--- config.mk ---
export PLATFORM = ihp-sg13g2
export DESIGN_NAME = traffic_sensor_conditioner_flat
export DESIGN_NICKNAME = d
export VERILOG_FILES = /design/src/rtl/traffic_sensor_conditioner_pkg.sv /design/src/rtl/traffic_sensor_conditioner_if.sv /design/src/rtl/traffic_sensor_conditioner_debounce.sv /design/src/rtl/traffic_sensor_conditioner.sv /design/src/flat_wrapper.sv
export SDC_FILE = /design/constraint.sdc
export NUM_CORES = 1
export LEC_CHECK = 0
export BUFFER_PORTS_ARGS = -buffer_cell sg13g2_buf_2
export CAP_MARGIN = 20
export CORE_ASPECT_RATIO = 1.25
export CORE_MARGIN = 24
export CORE_UTILIZATION = 50
export CTS_CLUSTER_DIAMETER = 120
export DETAILED_ROUTE_END_ITERATION = 8
export GPL_TIMING_DRIVEN = 0
export PLACE_DENSITY_LB_ADDON = 0.25
export SETUP_SLACK_MARGIN = 0.4
export SLEW_MARGIN = 15
export SYNTH_ARGS = -nofsm -noshare
export SYNTH_HDL_FRONTEND = slang
export SYNTH_SLANG_ARGS = --single-unit
--- constraint.sdc ---
create_clock -name clock -period 1.11 [get_ports clock]
set_input_delay 0.0555 -clock clock [delete_from_list [all_inputs] [get_ports clock]]
set_output_delay 0.0555 -clock clock [all_outputs]
set_load 0.005 [all_outputs]
--- src/rtl/traffic_sensor_conditioner_pkg.sv ---
// Shared constants and helpers for the traffic sensor conditioner:
// road/lane geometry, emergency input count, lane popcount and
// lowest-set-bit selection used by the emergency arbiter.
package traffic_sensor_conditioner_pkg;

  localparam int NUM_ROADS = 4;
  localparam int NUM_LANES = 3;
  localparam int NUM_VEH   = NUM_ROADS * NUM_LANES;
  localparam int NUM_SS    = 4;
  localparam int OCC_W     = 2 * NUM_ROADS;

  localparam int ROAD_A = 0;
  localparam int ROAD_B = 3;
  localparam int ROAD_C = 6;
  localparam int ROAD_D = 9;
  localparam int ROAD_OFS [NUM_ROADS] = '{ROAD_A, ROAD_B, ROAD_C, ROAD_D};

  // Number of occupied lanes on one road (0..3).
  function automatic logic [1:0] lane_count(input logic [NUM_LANES-1:0] v);
    return {1'b0, v[0]} + {1'b0, v[1]} + {1'b0, v[2]};
  endfunction

  // Isolate the lowest set bit; bit 0 is the highest-priority emergency.
  function automatic logic [NUM_SS-1:0] lowest_set(input logic [NUM_SS-1:0] v);
    return v & (~v + NUM_SS'(1));
  endfunction

endpackage

--- src/rtl/traffic_sensor_conditioner_if.sv ---
// Sensor-side bus of the traffic sensor conditioner. The slave modport is
// the conditioner itself; the master modport is whoever drives the raw
// sensors and the controller acknowledge.
interface traffic_sensor_conditioner_if;
  import traffic_sensor_conditioner_pkg::*;

  logic [NUM_VEH-1:0] raw_veh;
  logic [NUM_SS-1:0]  raw_ss;
  logic               ss_ack;
  logic [NUM_VEH-1:0] veh;
  logic [OCC_W-1:0]   occ;
  logic               veh_change;
  logic [NUM_SS-1:0]  ss_req;
  logic [NUM_SS-1:0]  ss_pending;
  logic [NUM_VEH-1:0] stuck_flag;

  modport slave (
    input  raw_veh, raw_ss, ss_ack,
    output veh, occ, veh_change, ss_req, ss_pending, stuck_flag
  );

  modport master (
    output raw_veh, raw_ss, ss_ack,
    input  veh, occ, veh_change, ss_req, ss_pending, stuck_flag
  );

endinterface

--- src/rtl/traffic_sensor_conditioner_debounce.sv ---
// sensor_debounce: one raw asynchronous input -> SYNC_STAGES-flop
// synchroniser -> counter-based debouncer. Exposes both the current
// debounced bit and its next-cycle value so the parent can register
// derived state (occupancy, change pulse) in the same cycle.
module sensor_debounce #(
  parameter int SYNC_STAGES     = 2,
  parameter int DEBOUNCE_CYCLES = 4,
  parameter int DB_W            = 3
) (
  input  logic clock,
  input  logic clear,
  input  logic raw_i,
  output logic db_o,
  output logic db_nxt_o
);

  logic [SYNC_STAGES-1:0] sync_q;
  logic                   sync_out;
  logic [DB_W-1:0]        cnt_q, cnt_d;
  logic                   db_q, db_d;

  assign sync_out = sync_q[SYNC_STAGES-1];

  // Synchroniser shift chain; bit 0 samples the raw pin.
  always_ff @(posedge clock or negedge clear) begin
    if (!clear) sync_q <= '0;
    else        sync_q <= {sync_q[SYNC_STAGES-2:0], raw_i};
  end

  // Count consecutive mismatch cycles; toggle once the mismatch has lasted DEBOUNCE_CYCLES.
  always_comb begin
    cnt_d = cnt_q;
    db_d  = db_q;
    if (sync_out == db_q) begin
      cnt_d = '0;
    end else if (cnt_q == DB_W'(DEBOUNCE_CYCLES - 1)) begin
      db_d  = ~db_q;
      cnt_d = '0;
    end else begin
      cnt_d = cnt_q + DB_W'(1);
    end
  end

  // Debounce state register.
  always_ff @(posedge clock or negedge clear) begin
    if (!clear) begin
      cnt_q <= '0;
      db_q  <= 1'b0;
    end else begin
      cnt_q <= cnt_d;
      db_q  <= db_d;
    end
  end

  assign db_o     = db_q;
  assign db_nxt_o = db_d;

endmodule

--- src/rtl/traffic_sensor_conditioner.sv ---
// traffic_sensor_conditioner: debounces 12 lane sensors and 4 emergency
// inputs, produces per-road occupancy, a veh change pulse, and a held
// one-hot emergency request with a pending queue.
// Optional feature macro: SENSOR_STUCK_DET_EN (per-lane stuck-high masking).
module traffic_sensor_conditioner
  import traffic_sensor_conditioner_pkg::*;
#(
  parameter int SYNC_STAGES     = 2,
  parameter int DEBOUNCE_CYCLES = 4,
  parameter int DB_W            = 3,
  parameter int STUCK_CYCLES    = 1024,
  parameter int STUCK_W         = 11
) (
  input  logic                        clock,
  input  logic                        clear,
  traffic_sensor_conditioner_if.slave bus
);

  logic [NUM_VEH-1:0] vdb_q, vdb_d;
  logic [NUM_SS-1:0]  sdb_q, sdb_d;
  logic [NUM_VEH-1:0] stuck_q, stuck_d;
  logic [NUM_VEH-1:0] veh_cur, veh_d;
  logic [OCC_W-1:0]   occ_q, occ_d;
  logic               veh_change_q;
  logic [NUM_SS-1:0]  ss_req_q, ss_req_d;
  logic [NUM_SS-1:0]  ss_pend_q, ss_pend_d;
  logic [NUM_SS-1:0]  ss_rise, ss_grant;

  for (genvar i = 0; i < NUM_VEH; i++) begin : g_veh_db
    sensor_debounce #(.SYNC_STAGES(SYNC_STAGES), .DEBOUNCE_CYCLES(DEBOUNCE_CYCLES), .DB_W(DB_W))
      u_db (.clock(clock), .clear(clear), .raw_i(bus.raw_veh[i]), .db_o(vdb_q[i]), .db_nxt_o(vdb_d[i]));
  end

  for (genvar k = 0; k < NUM_SS; k++) begin : g_ss_db
    sensor_debounce #(.SYNC_STAGES(SYNC_STAGES), .DEBOUNCE_CYCLES(DEBOUNCE_CYCLES), .DB_W(DB_W))
      u_db (.clock(clock), .clear(clear), .raw_i(bus.raw_ss[k]), .db_o(sdb_q[k]), .db_nxt_o(sdb_d[k]));
  end

`ifdef SENSOR_STUCK_DET_EN
  logic [STUCK_W-1:0] stk_cnt_q [NUM_VEH];
  logic [STUCK_W-1:0] stk_cnt_d [NUM_VEH];

  // Count consecutive debounced-high cycles; flag once STUCK_CYCLES have elapsed.
  always_comb begin
    for (int i = 0; i < NUM_VEH; i++) begin
      stk_cnt_d[i] = '0;
      stuck_d[i]   = 1'b0;
      if (vdb_d[i]) begin
        stuck_d[i]   = (stk_cnt_q[i] == STUCK_W'(STUCK_CYCLES));
        stk_cnt_d[i] = stuck_d[i] ? stk_cnt_q[i] : stk_cnt_q[i] + STUCK_W'(1);
      end
    end
  end

  // Stuck counters and flags.
  always_ff @(posedge clock or negedge clear) begin
    if (!clear) begin
      for (int i = 0; i < NUM_VEH; i++) stk_cnt_q[i] <= '0;
      stuck_q <= '0;
    end else begin
      for (int i = 0; i < NUM_VEH; i++) stk_cnt_q[i] <= stk_cnt_d[i];
      stuck_q <= stuck_d;
    end
  end
`else
  assign stuck_d = '0;
  assign stuck_q = '0;
`endif

  assign veh_cur = vdb_q & ~stuck_q;
  assign veh_d   = vdb_d & ~stuck_d;

  // Occupancy is computed from next-cycle veh so it lines up with veh.
  always_comb begin
    occ_d = '0;
    for (int r = 0; r < NUM_ROADS; r++)
      occ_d[2*r +: 2] = lane_count(veh_d[ROAD_OFS[r] +: NUM_LANES]);
  end

  // Occupancy and change-pulse registers.
  always_ff @(posedge clock or negedge clear) begin
    if (!clear) begin
      occ_q        <= '0;
      veh_change_q <= 1'b0;
    end else begin
      occ_q        <= occ_d;
      veh_change_q <= (veh_d != veh_cur);
    end
  end

  // Emergency arbiter: rises queue in pending (held bit absorbed); an idle
  // request slot takes the lowest pending bit; ack frees the slot.
  always_comb begin
    ss_rise   = sdb_d & ~sdb_q;
    ss_grant  = '0;
    ss_req_d  = ss_req_q;
    ss_pend_d = ss_pend_q | (ss_rise & ~ss_req_q);
    if (ss_req_q == '0) begin
      if (ss_pend_q != '0) begin
        ss_grant  = lowest_set(ss_pend_q);
        ss_req_d  = ss_grant;
        ss_pend_d = ss_pend_d & ~ss_grant;
      end
    end else if (bus.ss_ack) begin
      ss_req_d = '0;
    end
  end

  // Arbiter state.
  always_ff @(posedge clock or negedge clear) begin
    if (!clear) begin
      ss_req_q  <= '0;
      ss_pend_q <= '0;
    end else begin
      ss_req_q  <= ss_req_d;
      ss_pend_q <= ss_pend_d;
    end
  end

  assign bus.veh        = veh_cur;
  assign bus.occ        = occ_q;
  assign bus.veh_change = veh_change_q;
  assign bus.ss_req     = ss_req_q;
  assign bus.ss_pending = ss_pend_q;
  assign bus.stuck_flag = stuck_q;

endmodule

--- src/flat_wrapper.sv ---
// flat-port wrapper written by rule: the top's interface ports become plain ports
module traffic_sensor_conditioner_flat import traffic_sensor_conditioner_pkg::*;
#(
  parameter int SYNC_STAGES     = 2,
  parameter int DEBOUNCE_CYCLES = 4,
  parameter int DB_W            = 3,
  parameter int STUCK_CYCLES    = 1024,
  parameter int STUCK_W         = 11
)
  (clock, clear, bus_raw_veh, bus_raw_ss, bus_ss_ack, bus_veh, bus_occ, bus_veh_change, bus_ss_req, bus_ss_pending, bus_stuck_flag);
  traffic_sensor_conditioner_if bus_i ();
  input  logic clock;
  input  logic clear;
  input wire logic [$bits(bus_i.raw_veh)-1:0] bus_raw_veh;
  input wire logic [$bits(bus_i.raw_ss)-1:0] bus_raw_ss;
  input wire logic [$bits(bus_i.ss_ack)-1:0] bus_ss_ack;
  output wire logic [$bits(bus_i.veh)-1:0] bus_veh;
  output wire logic [$bits(bus_i.occ)-1:0] bus_occ;
  output wire logic [$bits(bus_i.veh_change)-1:0] bus_veh_change;
  output wire logic [$bits(bus_i.ss_req)-1:0] bus_ss_req;
  output wire logic [$bits(bus_i.ss_pending)-1:0] bus_ss_pending;
  output wire logic [$bits(bus_i.stuck_flag)-1:0] bus_stuck_flag;
  assign bus_i.raw_veh = bus_raw_veh;
  assign bus_i.raw_ss = bus_raw_ss;
  assign bus_i.ss_ack = bus_ss_ack;
  assign bus_veh = bus_i.veh;
  assign bus_occ = bus_i.occ;
  assign bus_veh_change = bus_i.veh_change;
  assign bus_ss_req = bus_i.ss_req;
  assign bus_ss_pending = bus_i.ss_pending;
  assign bus_stuck_flag = bus_i.stuck_flag;
  traffic_sensor_conditioner #(.SYNC_STAGES(SYNC_STAGES), .DEBOUNCE_CYCLES(DEBOUNCE_CYCLES), .DB_W(DB_W), .STUCK_CYCLES(STUCK_CYCLES), .STUCK_W(STUCK_W)) u_core (.clock(clock), .clear(clear), .bus(bus_i));
endmodule
==> metrics.md, run 1 <==
| Metric | Value |
|---|---|
| Via count of the first global-routing pass | `3,155` |
| Instance area after placement | `8490 um^2` |
| Placed wire-length estimate after detailed placement | `7940 um` |
| Number of buffers inserted during clock tree synthesis | `49` |
| Maximum clock frequency | `1080 MHz` |
| Largest net degree at the start of global routing | `17` |
| Minimum clock period after layout | `0.928 ns` |
| Max-slew violation total from the final report | `0` |
| Slew HR | `0.904` |
| Mean routed wirelength per cell | `21.8 um` |
| Detailed Routing Iterations Pass 1 | `4` |
| Total Wirelength | `13,000 um` |
| Routed via count divided by cell count | `5.07` |
| Seq cells post-synth | `113` |
| Worst-path clk slew | `0.04 ns` |
| Worst EP arrival | `1.24 ns` |
| I/O pin cnt | `60` |
| P_leak | `0.366 uW` |
| Post-Layout Inst Area | `10,700 um^2` |
| Root cell of the clock tree | `sg13g2_buf_4` |
| Register area share after synthesis | `0.709` |
| Portion of netlist area occupied by mux cells | `0.0372` |
| Most Frequent Cell on Critical Path | `sg13g2_o21ai_1` |
| Largest family of logic cells by synthesized area | `simple AND/OR/NAND/NOR gates` |
| Global route overflow | `0` |
| Global-route wire length before repair | `20,300 um` |
| Fin Clk Skew | `0.00820 ns` |
| Final-report hold violation count | `0` |
| Peak supply drop | `16,400 uV` |
| Area fraction in compound gates after synthesis | `0.0302` |
| Slew at the pin closest to its max-slew limit | `0.240 ns` |
| Number of sinks handled by clock tree synthesis | `113` |
| Hold crit path type | `in -> reg` |
| Avg Cell Area, Syn | `23.1 um^2` |
| Final routed DRC violation total | `0` |
| Power Total | `14,100 uW` |
| Startpoint Class | `flop` |
| Cell variety after synth | `21` |
| Number of levels in the clock H-tree | `5` |
| Core footprint | `15,200 um^2` |
| Setup CP Type | `reg -> reg` |
| RSZ-0062 raised after global routing | `yes` |
| Required time reported for the critical path endpoint | `1.42 ns` |
| Setup ws final | `0.182 ns` |
| Number of routed nets with antenna violations | `0` |
| Ordered list of cells on the worst path | `or4_2 -> or3_1 -> o21ai_1 -> o21ai_1` |
| Initial antenna violation count | `0` |
| Post-synthesis simple-gate area fraction | `0.122` |
| Place WS | `0.100 ns` |
| Number of failing setup endpoints in the final timing report | `0` |
| Maximum clock path buffer count | `3` |
| Fin nets | `600` |
| Clock tree from TritonCTS | `done` |
| Longest individual stage delay on the worst path | `0.24 ns` |
| Total Die Area | `30,000 um^2` |
| Starting DRT DRC Count | `117` |
| Count of max-cap constraint violations | `0` |
| Outcome | `finished with violations` |
| Fraction of final layout cells sized beyond drive strength 1 | `0.333` |
| Mapped Area | `7810 um^2` |
| Antenna cells | `0` |
| Die Width | `160 um` |
| Vert. Die Dim | `188 um` |
| Starting utilization of the core area | `0.515` |
| Category of the worst setup path capture point | `flop` |
| Cell row count | `36` |
| Failing checks | `max-fanout violations` |
| Global routing usage summed across all routing layers | `0.0591` |
| Clock network latency to the later pin of the worst-skew pair | `0.43 ns` |
| Xor-xnor portion of the synthesized cell area | `0.0744` |
| N_taps | `0` |
| Quantity of I/O buffers inserted on ports | `47` |
| Cell area power density | `1320 nW/um^2` |
| Number of max-fanout violations in the final report | `1` |
| Area growth from synthesis to layout | `37.0%` |
| Crit-path max FO | `4` |
| Setup TNS | `0 ns` |
| Post-layout util | `0.706` |
| Cell with the largest stage delay on the worst path | `sg13g2_or4_2` |
| Most frequent cells in the layout | `sg13g2_buf_1, sg13g2_dfrbpq_1, sg13g2_buf_2` |
| Number of standard cells after synthesis | `338` |
| GPL Wtd Cong | `0.502` |
| Most common cell after layout, fill and taps aside | `sg13g2_buf_1` |
| Share of the clock period used by the worst path | `0.836` |
| Vias | `3,016` |
| Syn. warnings | `1` |
==> synthesized netlist by cell type <==
cell type        number  area, um^2
sg13g2_dfrbpq_1     113        5540
sg13g2_nor2_1        64         464
sg13g2_xnor2_1       40         581
sg13g2_buf_1         24         174
sg13g2_mux2_1        16         290
sg13g2_a21oi_1       14         127
sg13g2_nand2_1       14         102
sg13g2_and2_1        12         109
sg13g2_nand3b_1      11         140
sg13g2_o21ai_1        8        72.6
sg13g2_inv_1          5        27.2
sg13g2_nand3_1        5        45.4
sg13g2_nor4_1         3        32.7
sg13g2_a21o_1         2        25.4
sg13g2_a22oi_1        1        10.8
sg13g2_nor3_1         1        9.07
sg13g2_nor3_2         1        16.3
sg13g2_or2_1          1        9.07
sg13g2_or3_1          1        12.7
sg13g2_or4_2          1        16.3
sg13g2_tielo          1        7.26
==> state kept, by name (all words and copies together), names as in the netlist <==
name / flops
u_core.g_veh_db.u_db.db_o: 12
u_core.bus.occ: 8
u_core.bus.ss_pending: 4
u_core.g_ss_db.u_db.cnt_q: 12
u_core.g_veh_db.u_db.sync_q: 24
u_core.g_ss_db.u_db.sync_q: 8
u_core.g_ss_db.u_db.db_o: 4
u_core.g_veh_db.u_db.cnt_q: 36
u_core.bus.ss_req: 4
u_core.bus.veh_change: 1
==> layout make-up <==
class,count,area [um^2]
flip-flops and latches,113,5610
fillers,648,4460
multi-input cells,195,2200
repair buffers,181,1650
clock buffers,50,864
plain buffers,24,174
tie cells,12,87.1
clock inverters,15,81.6
inverters,5,27.2
==> routing by layer <==
layer   up-vias  wire [um]  GRT usage
Metal4        0        233   0.000741
Metal1     1677          -          -
Metal3       39       5220     0.0863
Metal2     1300       7540      0.157
Metal5        -          0          0
==> power breakdown <==
group          internal (uW)  switching [uW]  total [uW]
sequential              7040             381        7420
combinational           1830            1460        3290
clock                   2190            1240        3420
total                  11100            3080       14100
==> final timing paths <==
kind                                                   start                                 to  slack [ns]  cells after the start
setup / recovery                        u_core.bus.ss_req[1]           u_core.bus.ss_pending[3]        0.18                      4
hold / removal                                bus_raw_veh[6]  u_core.g_veh_db[6].u_db.sync_q[0]        0.09                      2
setup reg to reg                        u_core.bus.ss_req[1]           u_core.bus.ss_pending[3]        0.18                      4
hold reg to reg            u_core.g_veh_db[4].u_db.sync_q[0]  u_core.g_veh_db[4].u_db.sync_q[1]        0.19                      0
max in group asynchronous                              clear   u_core.g_ss_db[1].u_db.sync_q[0]        0.61                      4
min in group asynchronous                              clear   u_core.g_veh_db[1].u_db.cnt_q[1]        0.13                      3
==> per-stage QoR <==
step | std cells | hold slack, ns
floorplan | 349 | 0.0877
global placement | 396 | 0.146
detailed placement | 416 | 0.147
finish | 595 | 0.0872
global route | 595 | 0.0565
CTS | 572 | 0.0138
==> cells by family after synthesis <==
logic type	count (synthesis)
AOI/OAI and AO/OA	25
xor gates and xnor gates	40
buffers and inverters	29
DFF	113
muxes	16
other	1
and+or+nand+nor	114
==> what timing repair did <==
action	CTS	global route
gates resized for setup	43	36
pin swaps	41	25
hold buffers	17	1
endpoints found under the setup margin	48	76
gates cloned	0	0
hold endpoints to repair	20	2
setup buffers	74	22
==> worst max-delay path, delay by kind of cell, from the launching register on <==
family	cells	cell delay, ns
simple gates	2	0.43
compound gates	2	0.17
flops	1	0.20
Power figures use the tool's default switching activity.
==> run 2, diff against run 1 <==
clock period = 0.8 ns   (was 1.11 ns; I/O delays follow)
==> run 2 against run 1 <==
- the flow finishes with violations (max-fanout violations, negative setup slack)
- cell area increased by 6.0%
- die area unchanged
- count of clock-buffer cells in the layout decreased by 1
- first-iteration DRC count increased by 28%
- largest power group unchanged
- sequential cell count unchanged
- sequential share of layout area decreased by 2.5 points
- largest cell class unchanged
- worst hold slack got worse by 0.017 ns
- cell count increased by 4.2%
- critical path depth unchanged
- fmax decreased by 0.10%
- setup slack got worse by 0.31 ns
==> metrics.md, run 2 (same netlist as run 1, synthesis figures left out) <==
| Metric | Value |
|---|---|
| Outcome | `finished with violations` |
| Failing checks | `max-fanout violations, negative setup slack` |
| Combinational fraction of design power | `0.278` |
| Mean routed wirelength per cell | `22.5 um` |
| Largest net degree at the start of global routing | `17` |
| Crit-path max FO | `4` |
| Count of max-cap constraint violations | `0` |
| Startpoint Class | `flop` |
| Destination of the worst hold path | `u_core.g_ss_db[3].u_db.sync_q[0]` |
| Fin nets | `626` |
| Most common cell after layout, fill and taps aside | `sg13g2_buf_1` |
| Peak supply drop | `31,700 uV` |
| Starting DRT DRC Count | `150` |
| Post-layout util | `0.748` |
| Routed via count divided by cell count | `5.08` |
| Worst EP arrival | `1.23 ns` |
| Number of failing setup endpoints in the final timing report | `23` |
| Placed wire-length estimate after detailed placement | `7740 um` |
| Cell count after placement | `415` |
| Final-report hold violation count | `0` |
| Detailed Routing Iterations Pass 1 | `4` |
| Sequential fraction of design power | `0.494` |
| Starting utilization of the core area | `0.515` |
| Hold crit path type | `in -> reg` |
| Root cell of the clock tree | `sg13g2_buf_4` |
| Minimum clock period after layout | `0.929 ns` |
| Fin Clk Skew | `0.00706 ns` |
| Flip-flop count of the largest register, all copies and words added | `36` |
| Number of sinks handled by clock tree synthesis | `113` |
| Length in cells of the worst reg-to-reg path | `4` |
| Slew HR | `0.903` |
| Worst-path clk slew | `0.04 ns` |
| Number of max-fanout violations in the final report | `1` |
| Core footprint | `15,200 um^2` |
| Final routed DRC violation total | `0` |
| Global-route wire length before repair | `21,500 um` |
| Switch Pwr | `4780 uW` |
| Leading registers by flop count | `u_core.g_veh_db.u_db.cnt_q x36, u_core.g_veh_db.u_db.sync_q x24` |
| Max-slew violation total from the final report | `0` |
| Global routing usage summed across all routing layers | `0.0615` |
| Total Wirelength | `13,900 um` |
| HP Start | `bus_raw_ss[3]` |
| R2R Setup Slk | `-0.13 ns` |
| Maximum clock path buffer count | `3` |
| Internal power consumption | `16,200 uW` |
| Setup ws final | `-0.129 ns` |
| Maximum clock frequency | `1080 MHz` |
| Register with the most flip-flops | `u_core.g_veh_db.u_db.cnt_q` |
| N_taps | `0` |
| Quantity of I/O buffers inserted on ports | `47` |
| Number of non-filler instances in the completed layout | `620` |
| Clock network latency to the later pin of the worst-skew pair | `0.43 ns` |
| Die Width | `160 um` |
| Share of the clock period used by the worst path | `1.16` |
| P_leak | `0.346 uW` |
| Clock Power Share | `0.228` |
| Cell row count | `36` |
| Number of routed nets with antenna violations | `0` |
| Vias | `3,152` |
| Most frequent cells in the layout | `sg13g2_buf_1, sg13g2_buf_2, sg13g2_dfrbpq_2` |
| Clock tree from TritonCTS | `done` |
| Category of the worst setup path capture point | `flop` |
| Critical R2R Launch | `u_core.bus.ss_req[3]` |
| Setup CP Type | `reg -> reg` |
| Global route overflow | `0` |
| Slew at the pin closest to its max-slew limit | `0.243 ns` |
| RSZ-0062 raised after global routing | `yes` |
| Required time reported for the critical path endpoint | `1.11 ns` |
| I/O pin cnt | `60` |
| Worst hold stages | `2` |
| Number of levels in the clock H-tree | `5` |
| Capturing point of the worst reg2reg path | `u_core.bus.ss_pending[3]` |
| Fraction of final layout cells sized beyond drive strength 1 | `0.471` |
| Vert. Die Dim | `188 um` |
| Antenna cells | `0` |
| GPL Wtd Cong | `0.501` |
| Setup TNS | `-1.06 ns` |
| Cell area power density | `1850 nW/um^2` |
| Area growth from synthesis to layout | `45.1%` |
| Place WS | `-0.149 ns` |
| Total Die Area | `30,000 um^2` |
| Via count of the first global-routing pass | `3,374` |
| Sw frac | `0.228` |
| Initial antenna violation count | `0` |
| Number of buffers inserted during clock tree synthesis | `49` |
==> run 2: cell count changes in the layout (fill, tap and decap cells not counted), sizes merged <==
cell,delta
buf,+26
dlygate4sd3,-1
==> run 2: worst max-delay path: stages (launching register included) <==
cell	delay, ns
sg13g2_dfrbpq_2	0.19
sg13g2_or4_2	0.25
sg13g2_or3_1	0.19
sg13g2_o21ai_1	0.11
sg13g2_o21ai_1	0.07
==> run 2: routing by layer <==
metal / wire length (um) / vias to the layer above / track usage
Metal5: 0 / - / 0
Metal4: 221 / 0 / 0
Metal3: 5410 / 40 / 0.0902
Metal2: 8310 / 1387 / 0.164
Metal1: - / 1725 / -
==> run 2: worst max path at each step <==
stage	from	end	slack (ns)	depth (start not counted)
floorplan	u_core.bus.ss_req[0]	u_core.bus.ss_pending[3]	-0.08	4
global placement	clear	u_core.g_veh_db[11].u_db.sync_q[1]	-0.85	1
detailed placement	u_core.bus.ss_req[0]	u_core.bus.ss_pending[3]	-0.15	4
CTS	u_core.bus.ss_req[1]	u_core.bus.ss_pending[3]	-0.14	4
global route	u_core.bus.ss_req[3]	u_core.bus.ss_pending[3]	-0.15	4
finish	u_core.bus.ss_req[3]	u_core.bus.ss_pending[3]	-0.13	4
==> run 2: stage by stage <==
step                instance area (um^2)  hold WS, ns  total power (uW)
floorplan                           7990       0.0722             12400
global placement                    8410        0.131             13400
detailed placement                  8550        0.131             13500
CTS                                10900       0.0598             20000
global route                       11300       0.0348             22000
finish                             11300       0.0706             21000
==> run 2: cell type report <==
class                      count  area [um^2]
sequential                   113         5660
inverter                       5         27.2
buffer                        24          174
timing repair buffer         207         2080
multi-input combinational    195         2370
clock inverter                15         81.6
fill                         570         3820
clock buffer                  49          856
tie                           12         87.1
==> run 2: power groups by stage <==
| stage | Clock [uW] | Combinational, uW | Sequential, uW |
|---|---|---|---|
| finish | 4770 | 5820 | 10400 |
| global route | 5150 | 6370 | 10400 |
| CTS | 4770 | 4840 | 10300 |
| detailed placement | 0 | 3000 | 10500 |
| global placement | 0 | 2890 | 10500 |
| floorplan | 0 | 2050 | 10400 |
==> run 2: what timing repair did <==
item                                    CTS  global route
setup buffers                            93            31
gates resized for setup                 116            49
pin swaps                                61            44
endpoints found under the setup margin  158           110
hold buffers                             17             0
endpoints found under the hold margin    20             0
==> run 3, diff against run 2 <==
CORE_UTILIZATION = 45   (was 50)
==> run 3 against run 2 <==
- the run ends with negative hold slack, max-fanout violations, negative setup slack unresolved
- fmax decreased by 0.42%
- utilization shrank 4.3 points
- sequential cell count stayed put
- wire length rose by 5.0%
- sequential share of layout area fell by 2.4 points
- largest power group unchanged
- setup slack worse by 0.0039 ns
- sequential power barely moved
- critical path depth unchanged
==> metrics.md, run 3 (same netlist as run 1, synthesis figures left out) <==
| Metric | Value |
|---|---|
| Number of sinks handled by clock tree synthesis | `113` |
| Power Total | `24,300 uW` |
| Initial antenna violation count | `0` |
| Length in cells of the worst reg-to-reg path | `4` |
| Detailed Routing Iterations Pass 1 | `4` |
| HP Start | `bus_ss_ack` |
| Number of routed nets with antenna violations | `0` |
| Root cell of the clock tree | `sg13g2_buf_8` |
| Minimum clock period after layout | `0.932 ns` |
| Cell row count | `38` |
| Post-Layout Inst Area | `11,900 um^2` |
| Failing checks | `negative hold slack, max-fanout violations, negative setup slack` |
| Number of max-fanout violations in the final report | `1` |
| Routed Metal4 length | `395 um` |
| Leading registers by flop count | `u_core.g_veh_db.u_db.cnt_q x36, u_core.g_veh_db.u_db.sync_q x24` |
| Global-route wire length before repair | `21,900 um` |
| Worst EP arrival | `1.16 ns` |
| Cell area power density | `2040 nW/um^2` |
| Maximum clock path buffer count | `3` |
| Number of buffers inserted during clock tree synthesis | `49` |
| Most frequent cells in the layout | `sg13g2_buf_1, sg13g2_buf_2, sg13g2_dfrbpq_2` |
| Amount of wire on Metal3 after detailed routing | `5790 um` |
| Core footprint | `16,900 um^2` |
| I/O pin cnt | `60` |
| Quantity of I/O buffers inserted on ports | `47` |
| RSZ-0062 raised after global routing | `yes` |
| Setup CP Type | `reg -> reg` |
| Routed via count divided by cell count | `5.15` |
| GPL Wtd Cong | `0.500` |
| Most common cell after layout, fill and taps aside | `sg13g2_buf_1` |
| Setup TNS | `-1.30 ns` |
| Startpoint Class | `flop` |
| Setup ws final | `-0.132 ns` |
| Via count of the first global-routing pass | `3,397` |
| CP Launch Point | `u_core.bus.ss_req[0]` |
| Place WS | `-0.239 ns` |
| Largest net degree at the start of global routing | `17` |
| Cell count after placement | `414` |
| Slew at the pin closest to its max-slew limit | `0.237 ns` |
| Global route overflow | `0` |
| Global routing usage summed across all routing layers | `0.0582` |
| Critical R2R Launch | `u_core.bus.ss_req[0]` |
| Worst hold stages | `4` |
| N_taps | `0` |
| Count of max-cap constraint violations | `0` |
| P_leak | `0.432 uW` |
| Fraction of final layout cells sized beyond drive strength 1 | `0.483` |
| Final routed DRC violation total | `0` |
| Fin Clk Skew | `0.0138 ns` |
| Starting DRT DRC Count | `127` |
| Flip-flop count of the largest register, all copies and words added | `36` |
| Starting utilization of the core area | `0.462` |
| Category of the worst setup path capture point | `flop` |
| Outcome | `finished with violations` |
| Slew HR | `0.906` |
| R2R Setup Slk | `-0.13 ns` |
| Mean routed wirelength per cell | `23.9 um` |
| Required time reported for the critical path endpoint | `1.03 ns` |
| Capturing point of the worst reg2reg path | `u_core.bus.ss_req[2]` |
| Antenna cells | `0` |
| Total Wirelength | `14,600 um` |
| Peak supply drop | `22,500 uV` |
| Clock tree from TritonCTS | `done` |
| Wl on Metal2 | `8460 um` |
| Register with the most flip-flops | `u_core.g_veh_db.u_db.cnt_q` |
| Share of the clock period used by the worst path | `1.17` |
| Clock network latency to the later pin of the worst-skew pair | `0.36 ns` |
| Destination of the worst hold path | `u_core.bus.ss_req[2]` |
| Total Die Area | `32,400 um^2` |
| Area growth from synthesis to layout | `52.6%` |
| Vias | `3,156` |
| Hold Worst Slack | `-0.0639 ns` |
| Die Width | `166 um` |
| Instance area after placement | `8540 um^2` |
| Hold crit path type | `in -> reg` |
| Crit-path max FO | `3` |
| Number of levels in the clock H-tree | `5` |
| Max-slew violation total from the final report | `0` |
| Number of failing setup endpoints in the final timing report | `18` |
| Vert. Die Dim | `195 um` |
| Placed wire-length estimate after detailed placement | `7930 um` |
| Final-report hold violation count | `4` |
| Worst-path clk slew | `0.02 ns` |
| Fin nets | `619` |
| Number of non-filler instances in the completed layout | `613` |
| Maximum clock frequency | `1070 MHz` |
==> run 3: final cells by class <==
cell class                      count  area (um^2)
Buffer                             24          191
Fill cell                         711         4980
Timing Repair Buffer              200         2000
Clock inverter                     15         81.6
Tie cell                           12         87.1
Clock buffer                       49         1500
Multi-Input combinational cell    195         2360
Inverter                            5         27.2
Sequential cell                   113         5660
==> run 3: report_power, final <==
group          total (uW)  internal [uW]  switching (uW)
sequential          10400           9860             546
combinational        5620           3120            2500
clock                8250           5970            2280
total               24300          19000            5330
==> run 3: critical path, cell delays in order, from the launching register on <==
cell and delay, ns:
sg13g2_dfrbpq_2 0.18, sg13g2_or4_2 0.25, sg13g2_or3_1 0.20, sg13g2_buf_1 0.10, sg13g2_o21ai_1 0.08
==> run 3: how the worst max path moves through the flow <==
stage / end / slack, ns / cells past startpoint
after floorplan: u_core.bus.ss_pending[3] / -0.08 / 4
after global placement: u_core.g_veh_db[9].u_db.sync_q[0] / -0.85 / 1
after detailed placement: u_core.bus.ss_req[0] / -0.24 / 4
after CTS: u_core.bus.ss_pending[3] / -0.14 / 4
after global routing: u_core.bus.ss_req[3] / -0.19 / 4
final: u_core.bus.ss_req[2] / -0.13 / 4
==> run 3: per-layer routing <==
| layer | share of wire | global-route usage |
|---|---|---|
| Metal4 | 0.027 | 0.000816 |
| Metal5 | 0 | 0 |
| Metal3 | 0.40 | 0.0898 |
| Metal2 | 0.58 | 0.149 |
==> run 3: timing repair <==
| action | 4_1_cts | 5_1_grt |
|---|---|---|
| hold endpoints to repair | 21 | 5 |
| setup endpoints to repair | 164 | 138 |
| pin swaps | 66 | 38 |
| hold buffers | 16 | 2 |
| resized for setup | 116 | 54 |
| setup buffers | 87 | 30 |
==> run 3: metrics by stage <==
| stage | utilization | hold WS [ns] |
|---|---|---|
| 2_1_floorplan | - | 0.0722 |
| 3_3_place_gp | 0.498 | 0.131 |
| 3_5_place_dp | 0.506 | 0.131 |
| 4_1_cts | 0.676 | -0.0877 |
| 5_1_grt | 0.705 | -0.0579 |
| 6_report | 0.705 | -0.0639 |
